**config.mk**
```make
export PLATFORM = asap7
export DESIGN_NAME = mybullet_app
export DESIGN_NICKNAME = d
export VERILOG_FILES = /design/src/rtl/tank_pkg.sv /design/src/rtl/bul_hit_cmp.sv /design/src/rtl/mybullet_app.sv
export SDC_FILE = /design/constraint.sdc
export NUM_CORES = 1
export LEC_CHECK = 0
export ABC_CLOCK_PERIOD_IN_PS = 560
export BUFFER_PORTS_ARGS = -buffer_cell BUFx2_ASAP7_75t_R
export CAP_MARGIN = 20
export CORE_MARGIN = 3
export CORE_UTILIZATION = 35
export CORNER = WC
export DETAILED_ROUTE_END_ITERATION = 8
export PLACE_DENSITY_LB_ADDON = 0.12
export SYNTH_ARGS = -nofsm -noshare
export SYNTH_HDL_FRONTEND = slang
export SYNTH_HIERARCHICAL = 1
export SYNTH_MINIMUM_KEEP_SIZE = 0
export SYNTH_SLANG_ARGS = --single-unit
```
**constraint.sdc**
```tcl
# times in ps, capacitances in fF
create_clock -name clk -period 560 [get_ports clk]
set_input_delay 112 -clock clk [delete_from_list [all_inputs] [get_ports clk]]
set_output_delay 112 -clock clk [all_outputs]
set_load 1 [all_outputs]
```
**src/rtl/tank_pkg.sv**
```systemverilog
// Shared tank-game definitions: direction codes, field limits, bullet states.
// Pure declarations plus a one-cell step helper; no timing or flow control.
package tank_pkg;

  localparam int COORD_W = 5;
  localparam int NUM_ENM = 4;

  localparam logic [1:0] DIR_UP    = 2'b00;
  localparam logic [1:0] DIR_DOWN  = 2'b01;
  localparam logic [1:0] DIR_LEFT  = 2'b10;
  localparam logic [1:0] DIR_RIGHT = 2'b11;

  localparam logic [COORD_W-1:0] FIELD_X_MAX   = 5'd16;
  localparam logic [COORD_W-1:0] FIELD_Y_MAX   = 5'd20;
  localparam logic [COORD_W-1:0] FIELD_OFF_POS = 5'd31;

  typedef enum logic [1:0] {
    BUL_IDLE = 2'b00,
    BUL_FLY  = 2'b01,
    BUL_EXPL = 2'b10
  } bul_state_t;

  typedef struct packed {
    logic [COORD_W-1:0] x;
    logic [COORD_W-1:0] y;
  } pos_t;

  // Caller guarantees the step stays inside the field.
  function automatic pos_t pos_step(pos_t p, logic [1:0] dir);
    pos_t n;
    n = p;
    case (dir)
      DIR_UP:    n.y = p.y - 5'd1;
      DIR_DOWN:  n.y = p.y + 5'd1;
      DIR_LEFT:  n.x = p.x - 5'd1;
      DIR_RIGHT: n.x = p.x + 5'd1;
      default:   n = p;
    endcase
    return n;
  endfunction

endpackage

```
**src/rtl/bul_hit_cmp.sv**
```systemverilog
// Flags every live enemy whose cell equals the bullet cell.
// Purely combinational, zero latency, no flow control.
module bul_hit_cmp
  import tank_pkg::*;
(
  input  pos_t               bul,
  input  pos_t               enm   [NUM_ENM],
  input  logic [NUM_ENM-1:0] alive,
  output logic [NUM_ENM-1:0] match
);

  always_comb begin
    match = '0;
    for (int i = 0; i < NUM_ENM; i++) begin
      match[i] = alive[i] && (enm[i] == bul);
    end
  end

endmodule

```
**src/rtl/mybullet_app.sv**
```systemverilog
// Player bullet controller: launch on shoot edge, step per move_tick, hit detect, explosion hold.
// All outputs registered (one cycle after the deciding edge); no backpressure, move_tick paces motion.
module mybullet_app
  import tank_pkg::*;
#(
  parameter logic [COORD_W-1:0] X_MAX      = FIELD_X_MAX,
  parameter logic [COORD_W-1:0] Y_MAX      = FIELD_Y_MAX,
  parameter logic [COORD_W-1:0] OFF_POS    = FIELD_OFF_POS,
  parameter int unsigned        EXPL_TICKS = 2
) (
  input  logic               clk,
  input  logic               rst,
  input  logic               move_tick,
  input  logic               tank_en,
  input  logic               bul_sht,
  input  logic [1:0]         tank_dir_in,
  input  logic [COORD_W-1:0] tank_x,
  input  logic [COORD_W-1:0] tank_y,
  input  logic [COORD_W-1:0] enm1_x,
  input  logic [COORD_W-1:0] enm1_y,
  input  logic [COORD_W-1:0] enm2_x,
  input  logic [COORD_W-1:0] enm2_y,
  input  logic [COORD_W-1:0] enm3_x,
  input  logic [COORD_W-1:0] enm3_y,
  input  logic [COORD_W-1:0] enm4_x,
  input  logic [COORD_W-1:0] enm4_y,
  input  logic [NUM_ENM-1:0] enm_alive,
  output logic [COORD_W-1:0] mybul_x,
  output logic [COORD_W-1:0] mybul_y,
  output logic [1:0]         mybul_dir,
  output logic               mybul_state_feedback,
  output logic               mybul_expl,
  output logic [NUM_ENM-1:0] enm_hit
);

  localparam int CNT_W = (EXPL_TICKS > 1) ? $clog2(EXPL_TICKS + 1) : 1;
  localparam logic [CNT_W-1:0] EXPL_LAST = CNT_W'(EXPL_TICKS);
  localparam pos_t POS_OFF = '{x: OFF_POS, y: OFF_POS};

  bul_state_t         state;
  bul_state_t         state_nxt;
  pos_t               pos;
  pos_t               pos_nxt;
  logic [1:0]         dir_nxt;
  logic [CNT_W-1:0]   cnt;
  logic [CNT_W-1:0]   cnt_nxt;
  logic [CNT_W-1:0]   cnt_inc;
  logic [NUM_ENM-1:0] hit_nxt;
  logic               fb_nxt;
  logic               expl_nxt;
  logic               sht_prev;
  logic               launch;
  logic               at_wall;
  logic               expl_done;
  logic [NUM_ENM-1:0] match;
  pos_t               enm [NUM_ENM];

  assign enm[0] = '{x: enm1_x, y: enm1_y};
  assign enm[1] = '{x: enm2_x, y: enm2_y};
  assign enm[2] = '{x: enm3_x, y: enm3_y};
  assign enm[3] = '{x: enm4_x, y: enm4_y};

  bul_hit_cmp u_hit_cmp (
    .bul   (pos),
    .enm   (enm),
    .alive (enm_alive),
    .match (match)
  );

  assign mybul_x = pos.x;
  assign mybul_y = pos.y;

  // sht_prev resets high so a button already held at reset release cannot fire.
  assign launch    = (state == BUL_IDLE) && bul_sht && !sht_prev && tank_en;
  assign cnt_inc   = cnt + CNT_W'(1);
  assign expl_done = move_tick && (cnt_inc >= EXPL_LAST);

  // Boundary is checked before stepping so 5-bit arithmetic never wraps.
  always_comb begin
    at_wall = 1'b0;
    case (mybul_dir)
      DIR_UP:    at_wall = (pos.y == '0);
      DIR_DOWN:  at_wall = (pos.y == Y_MAX);
      DIR_LEFT:  at_wall = (pos.x == '0);
      DIR_RIGHT: at_wall = (pos.x == X_MAX);
      default:   at_wall = 1'b0;
    endcase
  end

  always_ff @(posedge clk or posedge rst) begin
    if (rst) begin
      state <= BUL_IDLE;
    end else begin
      state <= state_nxt;
    end
  end

  always_comb begin
    state_nxt = state;
    case (state)
      BUL_IDLE: if (launch) state_nxt = BUL_FLY;
      BUL_FLY: begin
        if (|match) begin
          state_nxt = BUL_EXPL;
        end else if (move_tick && at_wall) begin
          state_nxt = BUL_IDLE;
        end
      end
      BUL_EXPL: if (expl_done) state_nxt = BUL_IDLE;
      default:  state_nxt = BUL_IDLE;
    endcase
  end

  // Hit wins over a coincident move_tick: the position freezes on the hit cell.
  always_comb begin
    pos_nxt = pos;
    dir_nxt = mybul_dir;
    cnt_nxt = cnt;
    hit_nxt = '0;
    case (state)
      BUL_IDLE: begin
        if (launch) begin
          pos_nxt = '{x: tank_x, y: tank_y};
          dir_nxt = tank_dir_in;
        end else begin
          pos_nxt = POS_OFF;
        end
      end
      BUL_FLY: begin
        if (|match) begin
          hit_nxt = match;
          cnt_nxt = '0;
        end else if (move_tick) begin
          pos_nxt = at_wall ? POS_OFF : pos_step(pos, mybul_dir);
        end
      end
      BUL_EXPL: begin
        if (expl_done) begin
          pos_nxt = POS_OFF;
          cnt_nxt = '0;
        end else if (move_tick) begin
          cnt_nxt = cnt_inc;
        end
      end
      default: pos_nxt = POS_OFF;
    endcase
    fb_nxt   = (state_nxt != BUL_IDLE);
    expl_nxt = (state_nxt == BUL_EXPL);
  end

  always_ff @(posedge clk or posedge rst) begin
    if (rst) begin
      pos                  <= POS_OFF;
      mybul_dir            <= DIR_UP;
      mybul_state_feedback <= 1'b0;
      mybul_expl           <= 1'b0;
      enm_hit              <= '0;
      cnt                  <= '0;
      sht_prev             <= 1'b1;
    end else begin
      pos                  <= pos_nxt;
      mybul_dir            <= dir_nxt;
      mybul_state_feedback <= fb_nxt;
      mybul_expl           <= expl_nxt;
      enm_hit              <= hit_nxt;
      cnt                  <= cnt_nxt;
      sht_prev             <= bul_sht;
    end
  end

endmodule

```
**asap7_excerpts/config.mk**
```make
# Some lines of asap7/config.mk
# The design's config.mk overrides what is set with ?=.
export DONT_USE_CELLS          = *x1p*_ASAP7* *xp*_ASAP7*
export DONT_USE_CELLS          += SDF* ICG*
export IO_PLACER_H             ?= M4
export IO_PLACER_V             ?= M5
export PLACE_DENSITY ?= 0.60
export MIN_ROUTING_LAYER       ?= M2
export MIN_CLK_ROUTING_LAYER   ?= M4
export MAX_ROUTING_LAYER       ?= M7
```
**asap7_excerpts/tech.lef**
```lef
# Some lines of asap7/lef/asap7_tech_1x_201209.lef
LAYER M1
  TYPE ROUTING ;
  DIRECTION VERTICAL ;
  PITCH 0.036 ;
  WIDTH 0.018 ;
END M1
LAYER M2
  TYPE ROUTING ;
  DIRECTION HORIZONTAL ;
  WIDTH 0.018 ;
  PITCH 0.045 0.036 ;
END M2
LAYER M3
  TYPE ROUTING ;
  DIRECTION VERTICAL ;
  PITCH 0.036 ;
  WIDTH 0.018 ;
END M3
LAYER M4
  TYPE ROUTING ;
  DIRECTION HORIZONTAL ;
  PITCH 0.048 ;
  WIDTH 0.024 ;
END M4
LAYER M5
  TYPE ROUTING ;
  DIRECTION VERTICAL ;
  PITCH 0.048 ;
  WIDTH 0.024 ;
END M5
LAYER M6
  TYPE ROUTING ;
  DIRECTION HORIZONTAL ;
  PITCH 0.064 ;
  WIDTH 0.032 ;
END M6
LAYER M7
  TYPE ROUTING ;
  DIRECTION VERTICAL ;
  PITCH 0.064 ;
  WIDTH 0.032 ;
  TYPE ROUTING ;
  DIRECTION VERTICAL ;
END M7
# Some lines of asap7/lef/asap7sc7p5t_28_R_1x_220121a.lef
SITE asap7sc7p5t
  CLASS CORE ;
  SIZE 0.054 BY 0.270 ;
END asap7sc7p5t
```
**asap7_excerpts/setRC.tcl**
```tcl
# Some lines of asap7/setRC.tcl
# kohm/um and fF/um, for estimates until the routed wires are extracted.
set_layer_rc -layer M2 -resistance 4.62311E-02 -capacitance 1.84542E-01
set_layer_rc -layer M3 -resistance 3.63251E-02 -capacitance 1.53955E-01
set_layer_rc -layer M4 -resistance 2.03083E-02 -capacitance 1.89434E-01
set_layer_rc -layer M5 -resistance 1.93005E-02 -capacitance 1.71593E-01
set_layer_rc -layer M6 -resistance 1.18619E-02 -capacitance 1.76146E-01
set_layer_rc -layer M7 -resistance 1.25311E-02 -capacitance 1.47030E-01
set_wire_rc -signal -resistance 3.23151E-02 -capacitance 1.73323E-01
set_wire_rc -clock -resistance 5.13971E-02 -capacitance 1.44549E-01
```
**asap7_excerpts/cells.lib**
```liberty
/* Excerpt of the cell library that the flow read, with its values unchanged. Cells: for some kinds
   of gate, the type with the most instances after synthesis (run 1). Some cells of the worst setup
   path after layout (run 1) are included. Some of that path's arcs have their delay table, with
   only the index points near the path's slews and loads. Of an arc's conditions, only those that
   set its delay on the path are kept. The other tables are samples, cut to their first index
   points. All files have the units and conditions of the first. Everything else is left out. */
/* asap7/lib/NLDM/asap7sc7p5t_AO_RVT_SS_nldm_211120.lib.gz */
library (asap7sc7p5t_AO_RVT_SS_nldm_211120) {
  delay_model : table_lookup;
  capacitive_load_unit (1,ff);
  leakage_power_unit : "1pW";
  time_unit : "1ps";
  voltage_unit : "1V";
  nom_temperature : 100;
  nom_voltage : 0.63;
  operating_conditions (PVT_0P63V_100C) {
    process : 1;
    temperature : 100;
    voltage : 0.63;
  }
  lu_table_template (delay_template_7x7_x1) {
    variable_1 : input_net_transition;
    variable_2 : total_output_net_capacitance;
  }
  cell (AO21x1_ASAP7_75t_R) {
    area : 0.08748;
    leakage_power () {
      value : 1595.57;
    }
    pin (Y) {
      direction : output;
      function : "(A1 * A2) + (B)";
    }
    pin (A1) {
      direction : input;
      capacitance : 0.514506;
      rise_capacitance : 0.514506;
      fall_capacitance : 0.50706;
    }
    pin (A2) {
      direction : input;
      capacitance : 0.528252;
      rise_capacitance : 0.528014;
      fall_capacitance : 0.528252;
    }
    pin (B) {
      direction : input;
      capacitance : 0.529141;
      rise_capacitance : 0.525341;
      fall_capacitance : 0.529141;
    }
  }
  cell (AOI221x1_ASAP7_75t_R) {
    area : 0.20412;
    pin (Y) {
      direction : output;
      function : "(!A1 * !B1 * !C) + (!A1 * !B2 * !C) + (!A2 * !B1 * !C) + (!A2 * !B2 * !C)";
      timing () {
        related_pin : "C";
        timing_sense : negative_unate;
        timing_type : combinational;
        when : "(A1 * !A2 * B1 * !B2)";
        cell_rise (delay_template_7x7_x1) {
          index_1 ("10, 20, 40");
          index_2 ("0.72, 1.44, 2.88");
          values ( \
            "20.0007, 27.0299, 40.6441", \
            "22.5335, 29.4786, 43.225", \
            "27.703, 35.2437, 49.0059" \
          );
        }
      }
    }
    pin (A1) {
      direction : input;
      capacitance : 0.820883;
      rise_capacitance : 0.808829;
      fall_capacitance : 0.820883;
    }
    pin (A2) {
      direction : input;
      capacitance : 0.775728;
      rise_capacitance : 0.771825;
      fall_capacitance : 0.775728;
    }
    pin (B1) {
      direction : input;
      capacitance : 0.822134;
      rise_capacitance : 0.813827;
      fall_capacitance : 0.822134;
    }
    pin (B2) {
      direction : input;
      capacitance : 0.782233;
      rise_capacitance : 0.77932;
      fall_capacitance : 0.782233;
    }
    pin (C) {
      direction : input;
      capacitance : 0.816621;
      rise_capacitance : 0.816621;
      fall_capacitance : 0.814927;
    }
  }
}
/* asap7/lib/NLDM/asap7sc7p5t_INVBUF_RVT_SS_nldm_220122.lib.gz */
library (asap7sc7p5t_INVBUF_RVT_SS_nldm_211120) {
  lu_table_template (delay_template_7x7_x1) {
    variable_1 : input_net_transition;
    variable_2 : total_output_net_capacitance;
  }
  cell (BUFx3_ASAP7_75t_R) {
    area : 0.08748;
    pin (Y) {
      direction : output;
      function : "A";
      timing () {
        related_pin : "A";
        timing_sense : positive_unate;
        timing_type : combinational;
        cell_fall (delay_template_7x7_x1) {
          index_1 ("20, 40");
          index_2 ("1.44, 2.88");
          values ( \
            "30.0864, 33.4763", \
            "37.0392, 40.4033" \
          );
        }
      }
    }
    pin (A) {
      direction : input;
      capacitance : 0.587707;
      rise_capacitance : 0.587656;
      fall_capacitance : 0.587707;
    }
  }
  cell (INVx1_ASAP7_75t_R) {
    area : 0.04374;
    leakage_power () {
      value : 707.158;
    }
    pin (Y) {
      direction : output;
      function : "!A";
    }
    pin (A) {
      direction : input;
      capacitance : 0.578766;
      rise_capacitance : 0.578766;
      fall_capacitance : 0.578112;
    }
  }
  cell (INVx2_ASAP7_75t_R) {
    area : 0.05832;
    pin (Y) {
      direction : output;
      function : "!A";
      timing () {
        related_pin : "A";
        timing_sense : negative_unate;
        timing_type : combinational;
        cell_rise (delay_template_7x7_x1) {
          index_1 ("40, 80, 160");
          index_2 ("2.88, 5.76");
          values ( \
            "26.0429, 36.1645", \
            "34.8508, 49.1032", \
            "46.119, 65.9546" \
          );
        }
      }
    }
    pin (A) {
      direction : input;
      capacitance : 1.10936;
      rise_capacitance : 1.10936;
      fall_capacitance : 1.10765;
    }
  }
}
/* asap7/lib/NLDM/asap7sc7p5t_OA_RVT_SS_nldm_211120.lib.gz */
library (asap7sc7p5t_OA_RVT_SS_nldm_211120) {
  lu_table_template (delay_template_7x7_x1) {
    variable_1 : input_net_transition;
    variable_2 : total_output_net_capacitance;
  }
  cell (OA211x2_ASAP7_75t_R) {
    area : 0.11664;
    pin (Y) {
      direction : output;
      function : "(A1 * B * C) + (A2 * B * C)";
      timing () {
        related_pin : "A1";
        timing_sense : positive_unate;
        timing_type : combinational;
        cell_fall (delay_template_7x7_x1) {
          index_1 ("20, 40, 80");
          index_2 ("1.44, 2.88");
          values ( \
            "52.2261, 58.3237", \
            "56.8861, 62.9885", \
            "65.9658, 72.1268" \
          );
        }
      }
    }
    pin (A1) {
      direction : input;
      capacitance : 0.452518;
      rise_capacitance : 0.450054;
      fall_capacitance : 0.452518;
    }
    pin (A2) {
      direction : input;
      capacitance : 0.481403;
      rise_capacitance : 0.481403;
      fall_capacitance : 0.480953;
    }
    pin (B) {
      direction : input;
      capacitance : 0.364942;
      rise_capacitance : 0.364942;
      fall_capacitance : 0.359935;
    }
    pin (C) {
      direction : input;
      capacitance : 0.375156;
      rise_capacitance : 0.375156;
      fall_capacitance : 0.368269;
    }
  }
}
/* asap7/lib/NLDM/asap7sc7p5t_SEQ_RVT_SS_nldm_220123.lib */
library (asap7sc7p5t_SEQ_RVT_SS_nldm_220123) {
  power_lut_template (passive_power_template_7x1) {
    variable_1 : input_transition_time;
  }
  cell (DFFASRHQNx1_ASAP7_75t_R) {
    area : 0.37908;
    leakage_power () {
      value : 4004.39;
    }
    pin (QN) {
      direction : output;
      function : "IQN";
    }
    pin (CLK) {
      direction : input;
      capacitance : 0.433982;
      rise_capacitance : 0.433982;
      fall_capacitance : 0.433396;
      internal_power () {
        when : "(!D * !RESETN * !SETN * !QN)";
        rise_power (passive_power_template_7x1) {
          index_1 ("5, 10, 20");
          values ( \
            "0.212268, 0.210696, 0.208206" \
          );
        }
      }
    }
    pin (D) {
      direction : input;
      capacitance : 0.527811;
      rise_capacitance : 0.527811;
      fall_capacitance : 0.521693;
    }
    pin (RESETN) {
      direction : input;
      capacitance : 0.704025;
      rise_capacitance : 0.704025;
      fall_capacitance : 0.701066;
    }
    pin (SETN) {
      direction : input;
      capacitance : 1.02641;
      rise_capacitance : 1.02641;
      fall_capacitance : 1.0259;
    }
    ff (IQN,IQNN) {
      clear : "!SETN";
      clocked_on : "CLK";
      next_state : "!D";
      preset : "!RESETN";
    }
  }
}
/* asap7/lib/NLDM/asap7sc7p5t_SIMPLE_RVT_SS_nldm_211120.lib.gz */
library (asap7sc7p5t_SIMPLE_RVT_SS_nldm_211120) {
  lu_table_template (delay_template_7x7_x1) {
    variable_1 : input_net_transition;
    variable_2 : total_output_net_capacitance;
  }
  power_lut_template (power_template_7x7_x1) {
    variable_1 : input_transition_time;
    variable_2 : total_output_net_capacitance;
  }
  cell (AND4x1_ASAP7_75t_R) {
    area : 0.10206;
    leakage_power () {
      value : 1383.4;
    }
    pin (Y) {
      direction : output;
      function : "(A * B * C * D)";
    }
    pin (A) {
      direction : input;
      capacitance : 0.553061;
      rise_capacitance : 0.552403;
      fall_capacitance : 0.553061;
    }
    pin (B) {
      direction : input;
      capacitance : 0.510941;
      rise_capacitance : 0.510941;
      fall_capacitance : 0.502132;
    }
    pin (C) {
      direction : input;
      capacitance : 0.507309;
      rise_capacitance : 0.507309;
      fall_capacitance : 0.496968;
    }
    pin (D) {
      direction : input;
      capacitance : 0.526481;
      rise_capacitance : 0.526481;
      fall_capacitance : 0.514802;
    }
  }
  cell (AND5x2_ASAP7_75t_R) {
    area : 0.2916;
    pin (Y) {
      direction : output;
      function : "(A * B * C * D * E)";
      timing () {
        related_pin : "E";
        timing_sense : positive_unate;
        timing_type : combinational;
        cell_fall (delay_template_7x7_x1) {
          index_1 ("5, 10, 20");
          index_2 ("5.76, 11.52, 23.04");
          values ( \
            "54.0356, 69.3379, 98.1731", \
            "55.6332, 70.9445, 99.7902", \
            "59.0168, 74.3137, 103.165" \
          );
        }
      }
    }
    pin (A) {
      direction : input;
      capacitance : 0.930814;
      rise_capacitance : 0.92823;
      fall_capacitance : 0.930814;
    }
    pin (B) {
      direction : input;
      capacitance : 0.885103;
      rise_capacitance : 0.885103;
      fall_capacitance : 0.854227;
    }
    pin (C) {
      direction : input;
      capacitance : 0.912315;
      rise_capacitance : 0.912315;
      fall_capacitance : 0.880803;
    }
    pin (D) {
      direction : input;
      capacitance : 0.881985;
      rise_capacitance : 0.881985;
      fall_capacitance : 0.84316;
    }
    pin (E) {
      direction : input;
      capacitance : 0.86807;
      rise_capacitance : 0.86807;
      fall_capacitance : 0.830195;
    }
  }
  cell (XNOR2x2_ASAP7_75t_R) {
    area : 0.16038;
    leakage_power () {
      value : 3279.96;
    }
    pin (Y) {
      direction : output;
      function : "(A * B) + (!A * !B)";
      timing () {
        related_pin : "B";
        timing_sense : negative_unate;
        timing_type : combinational;
        when : "!A";
        cell_fall (delay_template_7x7_x1) {
          index_1 ("20, 40, 80, 160");
          index_2 ("1.44, 2.88");
          values ( \
            "55.9515, 61.5495", \
            "61.3654, 66.9726", \
            "69.093, 74.6678", \
            "80.7825, 86.3606" \
          );
        }
      }
      internal_power () {
        related_pin : "B";
        when : "!A";
        rise_power (power_template_7x7_x1) {
          index_1 ("5, 10, 20");
          index_2 ("1.44, 2.88, 5.76");
          values ( \
            "0.379542, 0.384957, 0.390199", \
            "0.376069, 0.38137, 0.386632", \
            "0.372643, 0.377975, 0.383263" \
          );
        }
      }
    }
    pin (A) {
      direction : input;
      capacitance : 0.902191;
      rise_capacitance : 0.901377;
      fall_capacitance : 0.902191;
    }
    pin (B) {
      direction : input;
      capacitance : 0.858791;
      rise_capacitance : 0.858791;
      fall_capacitance : 0.773648;
    }
  }
}
```
Cells and area after synthesis (run 1), for the excerpt's cell types
instances and area
  cell type                      count  area of all instances (µm²)
  XNOR2x2                        37     5.934
  INVx1                          26     1.137
  DFFASRHQNx1                    22     8.340
  AND4x1                         14     1.429
  AO21x1                         10     0.875
  BUFx3                          5      0.437
  AND5x2                         4      1.166
  OA211x2                        4      0.467
  INVx2                          3      0.175
  AOI221x1                       2      0.408
  types not in the excerpt (26)  79     8.981
  total                          206    29.350

Cell delays on the worst setup path of the routed design (run 1)
Loads are pin plus wire capacitance. Wire resistance can move a delay away from a plain table lookup.

launch
  kind = register to register
  clock arrival at the launching flip-flop = 72.7 ps

arcs
  cell type    pins       transitions   input wire delay (ps)  input slew (ps)  load capacitance (fF)  cell delay (ps)  arrival at the output (ps)
  DFFASRHQNx1  CLK -> QN  rise -> fall  0.0                    61.9             1.68                   110.5            183.2
  INVx2        A -> Y     fall -> rise  0.1                    47.5             5.42                   36.7             220.0
  XNOR2x2      B -> Y     rise -> fall  1.1                    49.9             0.62                   60.1             281.2
  AND4x1       B -> Y     fall -> fall  0.1                    14.6             1.26                   28.1             309.3
  AND5x2       E -> Y     fall -> fall  0.2                    18.3             1.30                   46.6             356.0
  OR4x1        C -> Y     fall -> fall  0.1                    16.1             1.28                   62.8             418.9
  OA211x2      A1 -> Y    fall -> fall  0.2                    28.2             2.05                   56.6             475.7
  NOR2x2       B -> Y     fall -> rise  0.2                    28.8             3.16                   24.8             500.8
  NAND2x2      A -> Y     rise -> fall  0.3                    32.9             5.32                   26.2             527.3
  BUFx3        A -> Y     fall -> fall  0.6                    33.8             1.55                   35.1             562.9
  AOI221x1     C -> Y     fall -> rise  0.2                    13.3             0.59                   19.6             582.7
  AO21x1       B -> Y     rise -> rise  0.0                    33.1             1.13                   31.5             614.2

end of the path
  arrival time = 614.4 ps
  required time = 610.0 ps
  path slack = -4.4 ps

==> run summary, run 1 <==
### Status
• **run status** finished with violations
• **violations in the final reports** setup timing

### Floorplan
• **Std-Cell Core Area** 81.31 um^2
• **starting density of the core** 0.3610
• **number of core rows** 33
• **die area** 229.7 um^2
• **die outline width** 15.16 um
• **I/O Pins** 79
• **DIE HEIGHT** 15.16 um

### Worst setup path
• **Reg-to-Reg End** mybul_y[3]$_DFFE_PP1P_
• **Worst Setup Start Kind** flop
• **Worst EP arrival** 614 ps
• **Critical Path RT** 610 ps
• **kind of end point of the critical path** flop
• **startpoint-to-endpoint class of the critical path** flop to flop
• **largest driver fanout on the critical path** 7
• **start of the worst register-to-register path** mybul_y[2]$_DFFE_PP1P_
• **flop2flop setup slack** -4 ps
• **depth of the worst register-to-register path** 11

### Pwr
• **power density relative to cell area** 7506 mW/mm^2
• **Power Internal** 0.1765 mW
• **clock share of power** 0.057
• **combinational share of power** 0.762
• **Lkg Pwr** 412.8 nW
• **switching portion of total power** 0.4103
• **Max rail drop VDD** 1.595 mV
• **switching power of the nets** 0.1231 mW
• **sequential power share** 0.181

### GRT
• **final global-route overflow total** 0
• **global router's overall resource usage** 0.04748
• **via count of the first global-routing pass** 2400
• **largest net degree at the start of global routing** 17
• **first-pass GRT wire length** 1.346 mm

### Yosys
• **number of warnings reported in the yosys synthesis log** 33
• **cell count after synthesis** 206
• **number of distinct library cell variants in the gate-level netlist after synthesis** 36
• **share of synthesized area occupied by flip-flops and latches** 0.2842
• **cell area after synthesis** 29.35 um^2
• **register bit count reported by yosys** 22
• **Mapped Avg Cell Area** 0.1425 um^2

### Routing
• **via count normalized by instance count** 6.068
• **number of nets still failing antenna checks after routing** 0
• **final routed DRC violation total** 0
• **Routed M3 length** 376 um
• **wire length on M2** 289 um
• **post-detailed-routing wire length** 912 um
• **Routed M4 length** 115 um
• **violation count after the first detailed-routing iteration** 38
• **number of detailed-route iterations in the first pass** 4
• **via count** 2415
• **post-DR wirelength/cell** 2.291 um

### STA
• **shortest period the worst path allows** 564.4 ps
• **setup slack after layout** -4.365 ps
• **final hold violations** 0
• **Setup TNS Final** -7.231 ps
• **final slew viol count** 0
• **final setup skew** 7.856 ps
• **Worst-Margin Slew** 127.6 ps
• **max_slew headroom** 0.6011
• **maximum operating frequency** 1.772 GHz
• **RSZ-0062 raised after global routing** yes
• **ratio of final minimum period to clock period** 1.008
• **setup violators final** 3

### Worst hold path
• **Hold EP** sht_prev$_DFF_PP1_
• **Hold Path Stages** 1
• **type of the most critical hold path** primary input to flop
• **worst hold path startpoint** bul_sht

### Placed design
• **post-DP HPWL** 794.7 um
• **placed cell count** 388
• **Port Buffer Count** 78
• **post-placement worst setup slack** -2.983 ps
• **final estimated routing congestion in global placement** 0.5673

### Clock network
• **number of buffers inserted by hold repair at cts** 0
• **sinks on the clock net** 22
• **clock tree from TritonCTS** done
• **Clk pin slew, worst setup/hold paths** 65 ps
• **Longest Clk Path Bufs** 2
• **CTS HTree Levels** 1
• **number of buffers created by CTS** 3
• **worst skew pair latency** 75 ps
• **clock root buffer master** BUFx2_ASAP7_75t_R

### Layout
• **storage element area** 8.340 um^2
• **nets** 397
• **post-route non-filler standard cell count** 398
• **proportion of layout cells with a drive suffix above 1** 0.5873
• **layout filler cell count** 462
• **Multi-input gate area** 18.72 um^2
• **share of the core filled with cells in the final layout** 0.4917
• **Layout area overhead** 36.21%
• **diode count** 0

### Run
• **Max Cap Viol** 0

==> flip-flops by register name, summed over array words and instances, names as in the netlist <==
signal                cells
cnt                       2
enm_hit                   4
mybul_dir                 2
mybul_expl                1
mybul_state_feedback      1
mybul_x                   5
mybul_y                   5
sht_prev                  1
state                     1
==> layer usage <==
metal | GRT usage | share of wire | vias to the layer above
M5 | 0.03928 | 0.14 | 0
M3 | 0.08182 | 0.41 | 157
M7 | 0 | 0 | -
M6 | 0 | 0 | 0
M4 | 0.03027 | 0.13 | 58
M1 | - | - | 910
M2 | 0.08544 | 0.32 | 1290
==> cells in the final DEF (no fill, tap or decap), drive strengths merged, types with 2 or more instances in the layout <==
| cell | n |
|---|---|
| BUF | 114 |
| XNOR2 | 44 |
| INV | 30 |
| DFFASRHQN | 22 |
| TIEHI | 22 |
| AND4 | 14 |
| AND3 | 10 |
| AO21 | 10 |
| OR2 | 9 |
| NAND2 | 8 |
| AO32 | 5 |
| AOI21 | 5 |
| AND5 | 4 |
| OA211 | 4 |
| OR4 | 4 |
| OR3 | 4 |
| AND2 | 4 |
| OA21 | 3 |
| OAI21 | 3 |
| FA | 3 |
| AOI221 | 2 |
| XOR2 | 2 |
| NOR2 | 2 |
| AO221 | 2 |
==> final cells by class <==
| cell class | instances | share of cell area |
|---|---|---|
| clock buffer | 3 | 0.005470 |
| clock inverter | 1 | 0.001823 |
| inverter | 29 | 0.03610 |
| multi-input combinational | 144 | 0.4683 |
| sequential | 22 | 0.2086 |
| tap | 66 | 0.04814 |
| tie | 22 | 0.02407 |
| timing repair buffer | 111 | 0.2075 |
==> power groups by stage <==
stage          combinational, mW  sequential [mW]  clock [mW]
2_1_floorplan              0.175           0.0590           0
3_3_place_gp               0.223           0.0552           0
3_5_place_dp               0.223           0.0553           0
4_1_cts                    0.230           0.0542      0.0175
5_1_grt                    0.241           0.0550      0.0187
6_report                   0.229           0.0542      0.0171
==> synth_stat cells (all sizes together) <==
master,n,area [um^2]
AND2,4,0.4082
AND3,10,0.8748
AND4,14,1.429
AND5,4,1.166
AO21,10,0.8748
AO22,1,0.1312
AO221,2,0.3062
AO32,5,0.5832
AOI21,5,0.5832
AOI221,2,0.4082
BUF,10,0.9477
DFFASRHQN,22,8.340
FA,3,0.6124
INV,29,1.312
NAND2,8,0.7582
NOR2,2,0.2333
OA21,3,0.3062
OA211,4,0.4666
OA22,1,0.1458
OAI21,3,0.3499
OR2,9,0.8165
OR3,4,0.3645
OR4,4,0.4082
TIEHI,1,0.04374
XNOR2,44,7.159
XOR2,2,0.3208
==> cells by family (layout without fill, tap and decap cells) <==
logic type                 count (synthesis)  in the layout  synth area share
buffers and inverters                     39            144           0.07700
DFF                                       22             22            0.2842
adders and majority gates                  3              3           0.02086
other                                      1             22          0.001490
and+or+nand+nor                           59             59            0.2201
xor gates and xnor gates                  46             46            0.2548
AOI/OAI and AO/OA                         36             36            0.1416
==> worst max-delay path, stage by stage, from the launching register on <==
cell and delay (ps):
DFFASRHQNx1_ASAP7_75t_R 110, INVx2_ASAP7_75t_R 37, XNOR2x2_ASAP7_75t_R 60, AND4x1_ASAP7_75t_R 28
AND5x2_ASAP7_75t_R 47, OR4x1_ASAP7_75t_R 63, OA211x2_ASAP7_75t_R 57, NOR2x2_ASAP7_75t_R 25
NAND2x2_ASAP7_75t_R 26, BUFx3_ASAP7_75t_R 35, AOI221x1_ASAP7_75t_R 20, AO21x1_ASAP7_75t_R 31
==> through the flow <==
step | hold WS (ps) | power, mW | area (um^2)
after floorplan | 93.14 | 0.2340 | 30.40
final | 27.00 | 0.3001 | 39.98
after global placement | 109.0 | 0.2783 | 39.12
after CTS | 25.52 | 0.3021 | 39.89
after detailed placement | 111.0 | 0.2782 | 39.12
after global routing | 18.41 | 0.3148 | 39.98
==> what timing repair did <==
action,CTS,global route
gates resized for setup,2,1
endpoints found under the hold margin,0,0
pin swaps,5,2
cloned,0,0
endpoints found under the setup margin,3,10
setup buffers,5,1
==> how the worst max path moves through the flow <==
stage                                start                      to  slack (ps)  cells past startpoint
global route        mybul_y[0]$_DFFE_PP1P_  mybul_y[2]$_DFFE_PP1P_         -20                     10
finish              mybul_y[2]$_DFFE_PP1P_  mybul_y[3]$_DFFE_PP1P_          -4                     11
global placement    mybul_x[1]$_DFFE_PP1P_  mybul_y[2]$_DFFE_PP1P_           3                     10
CTS                 mybul_y[0]$_DFFE_PP1P_  mybul_x[1]$_DFFE_PP1P_          -7                     11
detailed placement  mybul_y[4]$_DFFE_PP1P_  mybul_y[4]$_DFFE_PP1P_          -3                     10
floorplan           mybul_x[3]$_DFFE_PP1P_  mybul_y[4]$_DFFE_PP1P_         -69                     11
(Power assumes the default switching activity.)
==> run 2: changes to the inputs <==
==> constraint.sdc (replaced) <==
# times in ps, capacitances in fF
create_clock -name clk -period 560 [get_ports clk]
set_input_delay 28 -clock clk [delete_from_list [all_inputs] [get_ports clk]]
set_output_delay 28 -clock clk [all_outputs]
set_load 1 [all_outputs]
==> run summary, run 2 (synthesis gave the netlist of run 1 again) <==
### Layout
• **post-route non-filler standard cell count** 411, +3.3%
• **layout filler cell count** 459, -0.65%
• **most frequent cells in the layout** BUFx2_ASAP7_75t_R, XNOR2x2_ASAP7_75t_R, DFFASRHQNx1_ASAP7_75t_R, TIEHIx1_ASAP7_75t_R, INVx1_ASAP7_75t_R
• **Layout area overhead** 39.74%
• **proportion of layout cells with a drive suffix above 1** 0.6029, +0.01555
• **Multi-input gate area** 18.72 um^2, unchanged
• **nets** 410, +3.3%
• **diode count** 0, unchanged
• **commonest non-fill, non-tap cell in the layout** BUFx2_ASAP7_75t_R
• **storage element area** 8.340 um^2, unchanged

### STA
• **shortest period the worst path allows** 561.7 ps, -2.700 ps
• **final slew viol count** 0, unchanged
• **Worst-Margin Slew** 188.7 ps, +61.10 ps
• **final hold violations** 0, unchanged
• **Setup TNS Final** -2.755 ps, +4.476 ps
• **max_slew headroom** 0.4102, -0.1909
• **setup violators final** 2, -1
• **RSZ-0062 raised after global routing** yes
• **setup slack after layout** -1.666 ps, +2.700 ps
• **ratio of final minimum period to clock period** 1.003, -0.004821
• **final setup skew** 6.696 ps, -1.160 ps
• **maximum operating frequency** 1.780 GHz, +0.48%

### Placed design
• **post-placement worst setup slack** -1.500 ps, +1.483 ps
• **placed cell count** 388, unchanged
• **Port Buffer Count** 78, unchanged
• **post-DP HPWL** 774.8 um, -2.5%
• **final estimated routing congestion in global placement** 0.5637, -0.63%

### Worst setup path
• **worst path cell trace** INVx2 -> XNOR2x2 -> AND4x1 -> AND5x2 -> OR4x1 -> OA211x2 -> NOR2x2 -> NAND2x2 -> OR4x1 -> OA211x2
• **slowest cell delay on critical path** 112 ps, about the same
• **startpoint-to-endpoint class of the critical path** flop to flop
• **Critical Path RT** 632 ps, +22 ps
• **Worst Setup Start Kind** flop
• **start point of the critical path** mybul_y[3]$_DFFE_PP1P_
• **Worst path slowest cell** DFFASRHQNx1_ASAP7_75t_R
• **Worst EP arrival** 634 ps, +19 ps
• **kind of end point of the critical path** flop
• **largest driver fanout on the critical path** 7, unchanged
• **start of the worst register-to-register path** mybul_y[3]$_DFFE_PP1P_

### Routing
• **number of nets still failing antenna checks after routing** 0, unchanged
• **post-DR wirelength/cell** 2.168 um, -5.4%
• **via count** 2427, +0.50%
• **final routed DRC violation total** 0, unchanged
• **via count normalized by instance count** 5.905, -2.7%
• **number of detailed-route iterations in the first pass** 4, unchanged
• **violation count after the first detailed-routing iteration** 28, -26%
• **post-detailed-routing wire length** 891 um, -2.3%

### GRT
• **global router's overall resource usage** 0.04663, -0.0008479
• **final global-route overflow total** 0, unchanged
• **via count of the first global-routing pass** 2382, -0.75%
• **largest net degree at the start of global routing** 14, -3
• **first-pass GRT wire length** 1.315 mm, -2.3%

### Clock network
• **worst skew pair latency** 73 ps, -2 ps
• **clock root buffer master** BUFx2_ASAP7_75t_R
• **Clk pin slew, worst setup/hold paths** 62 ps, -3 ps
• **number of buffers created by CTS** 3, unchanged
• **CTS HTree Levels** 1, unchanged
• **clock tree from TritonCTS** done
• **sinks on the clock net** 22, unchanged
• **Longest Clk Path Bufs** 2, unchanged

### Floorplan
• **DIE HEIGHT** 15.16 um, unchanged
• **die area** 229.7 um^2, unchanged
• **die outline width** 15.16 um, unchanged
• **number of core rows** 33, unchanged
• **Std-Cell Core Area** 81.31 um^2, unchanged
• **starting density of the core** 0.3610, unchanged
• **I/O Pins** 79, unchanged

### Status
• **run status** finished with violations
• **violations in the final reports** setup timing

### Worst hold path
• **type of the most critical hold path** primary input to flop
• **worst hold path startpoint** tank_y[3]

### Pwr
• **total power** 0.3042 mW, +1.4%
• **Lkg Pwr** 426.2 nW, +3.2%
• **Max rail drop VDD** 1.897 mV, +19%
• **power density relative to cell area** 7417 mW/mm^2, -1.2%

### Run
• **Max Cap Viol** 0, unchanged

[run 2: changes by cell type in the layout (fill, tap and decap cells not counted)]
| cell | before | now |
|---|---|---|
| INVx2_ASAP7_75t_R | 10 | 9 |
| BUFx6f_ASAP7_75t_R | 2 | 3 |
| BUFx2_ASAP7_75t_R | 108 | 120 |
| INVx3_ASAP7_75t_R | 2 | 3 |
[run 2: cell type report]
type / instances / area share
sequential: 22 / 0.2033
timing repair buffer: 124 / 0.2272
multi-input combinational: 144 / 0.4565
tap: 66 / 0.04693
clock buffer: 3 / 0.005332
inverter: 29 / 0.03555
clock inverter: 1 / 0.001777
tie: 22 / 0.02346
[run 2: worst paths after layout]
path,end,slack (ps),depth (start not counted)
min in group asynchronous,mybul_dir[0]$_DFFE_PP0P_,12,3
hold / removal,mybul_y[3]$_DFFE_PP1P_,5,4
setup / recovery,mybul_y[2]$_DFFE_PP1P_,-2,10
hold reg to reg,cnt[1]$_DFFE_PP0P_,108,2
max in group asynchronous,mybul_y[3]$_DFFE_PP1P_,375,4
setup reg to reg,mybul_y[2]$_DFFE_PP1P_,-2,10
[run 2: timing repair]
item | CTS | global route
pin swaps | 4 | 3
hold endpoints to repair | 6 | 1
setup buffers | 7 | 2
hold buffers | 9 | 1
resized for setup | 1 | 4
setup endpoints to repair | 4 | 10
[run 2: per-layer routing]
| layer | wire length (um) | GRT usage |
|---|---|---|
| M6 | 0 | 0 |
| M3 | 351 | 0.07661 |
| M7 | 0 | 0 |
| M2 | 287 | 0.08150 |
| M5 | 151 | 0.04571 |
| M4 | 101 | 0.03044 |
[run 2: per-stage QoR]
stage / area [um^2] / utilization / hold WS [ps]
2_1_floorplan: 30.40 / - / 9.143
3_3_place_gp: 39.10 / 0.4809 / 37.47
3_5_place_dp: 39.10 / 0.4809 / 37.26
4_1_cts: 40.74 / 0.5010 / 1.947
5_1_grt: 41.01 / 0.5044 / 3.913
6_report: 41.01 / 0.5044 / 4.587
[run 2: report_power, final]
part           internal (mW)  leakage, nW  switching, mW
sequential            0.0470         50.4        0.00728
clock                0.00499         3.89         0.0118
combinational          0.129          372          0.104
total                  0.181          426          0.123
[run 2: worst max-delay path: cells and delay by family (launching register included)]
kind | cells | cell delay, ps
buffers and inverters | 1 | 35
XOR/XNOR | 1 | 62
flip-flops | 1 | 112
AND/OR/NAND/NOR | 6 | 239
AO/OA/AOI/OAI | 2 | 110
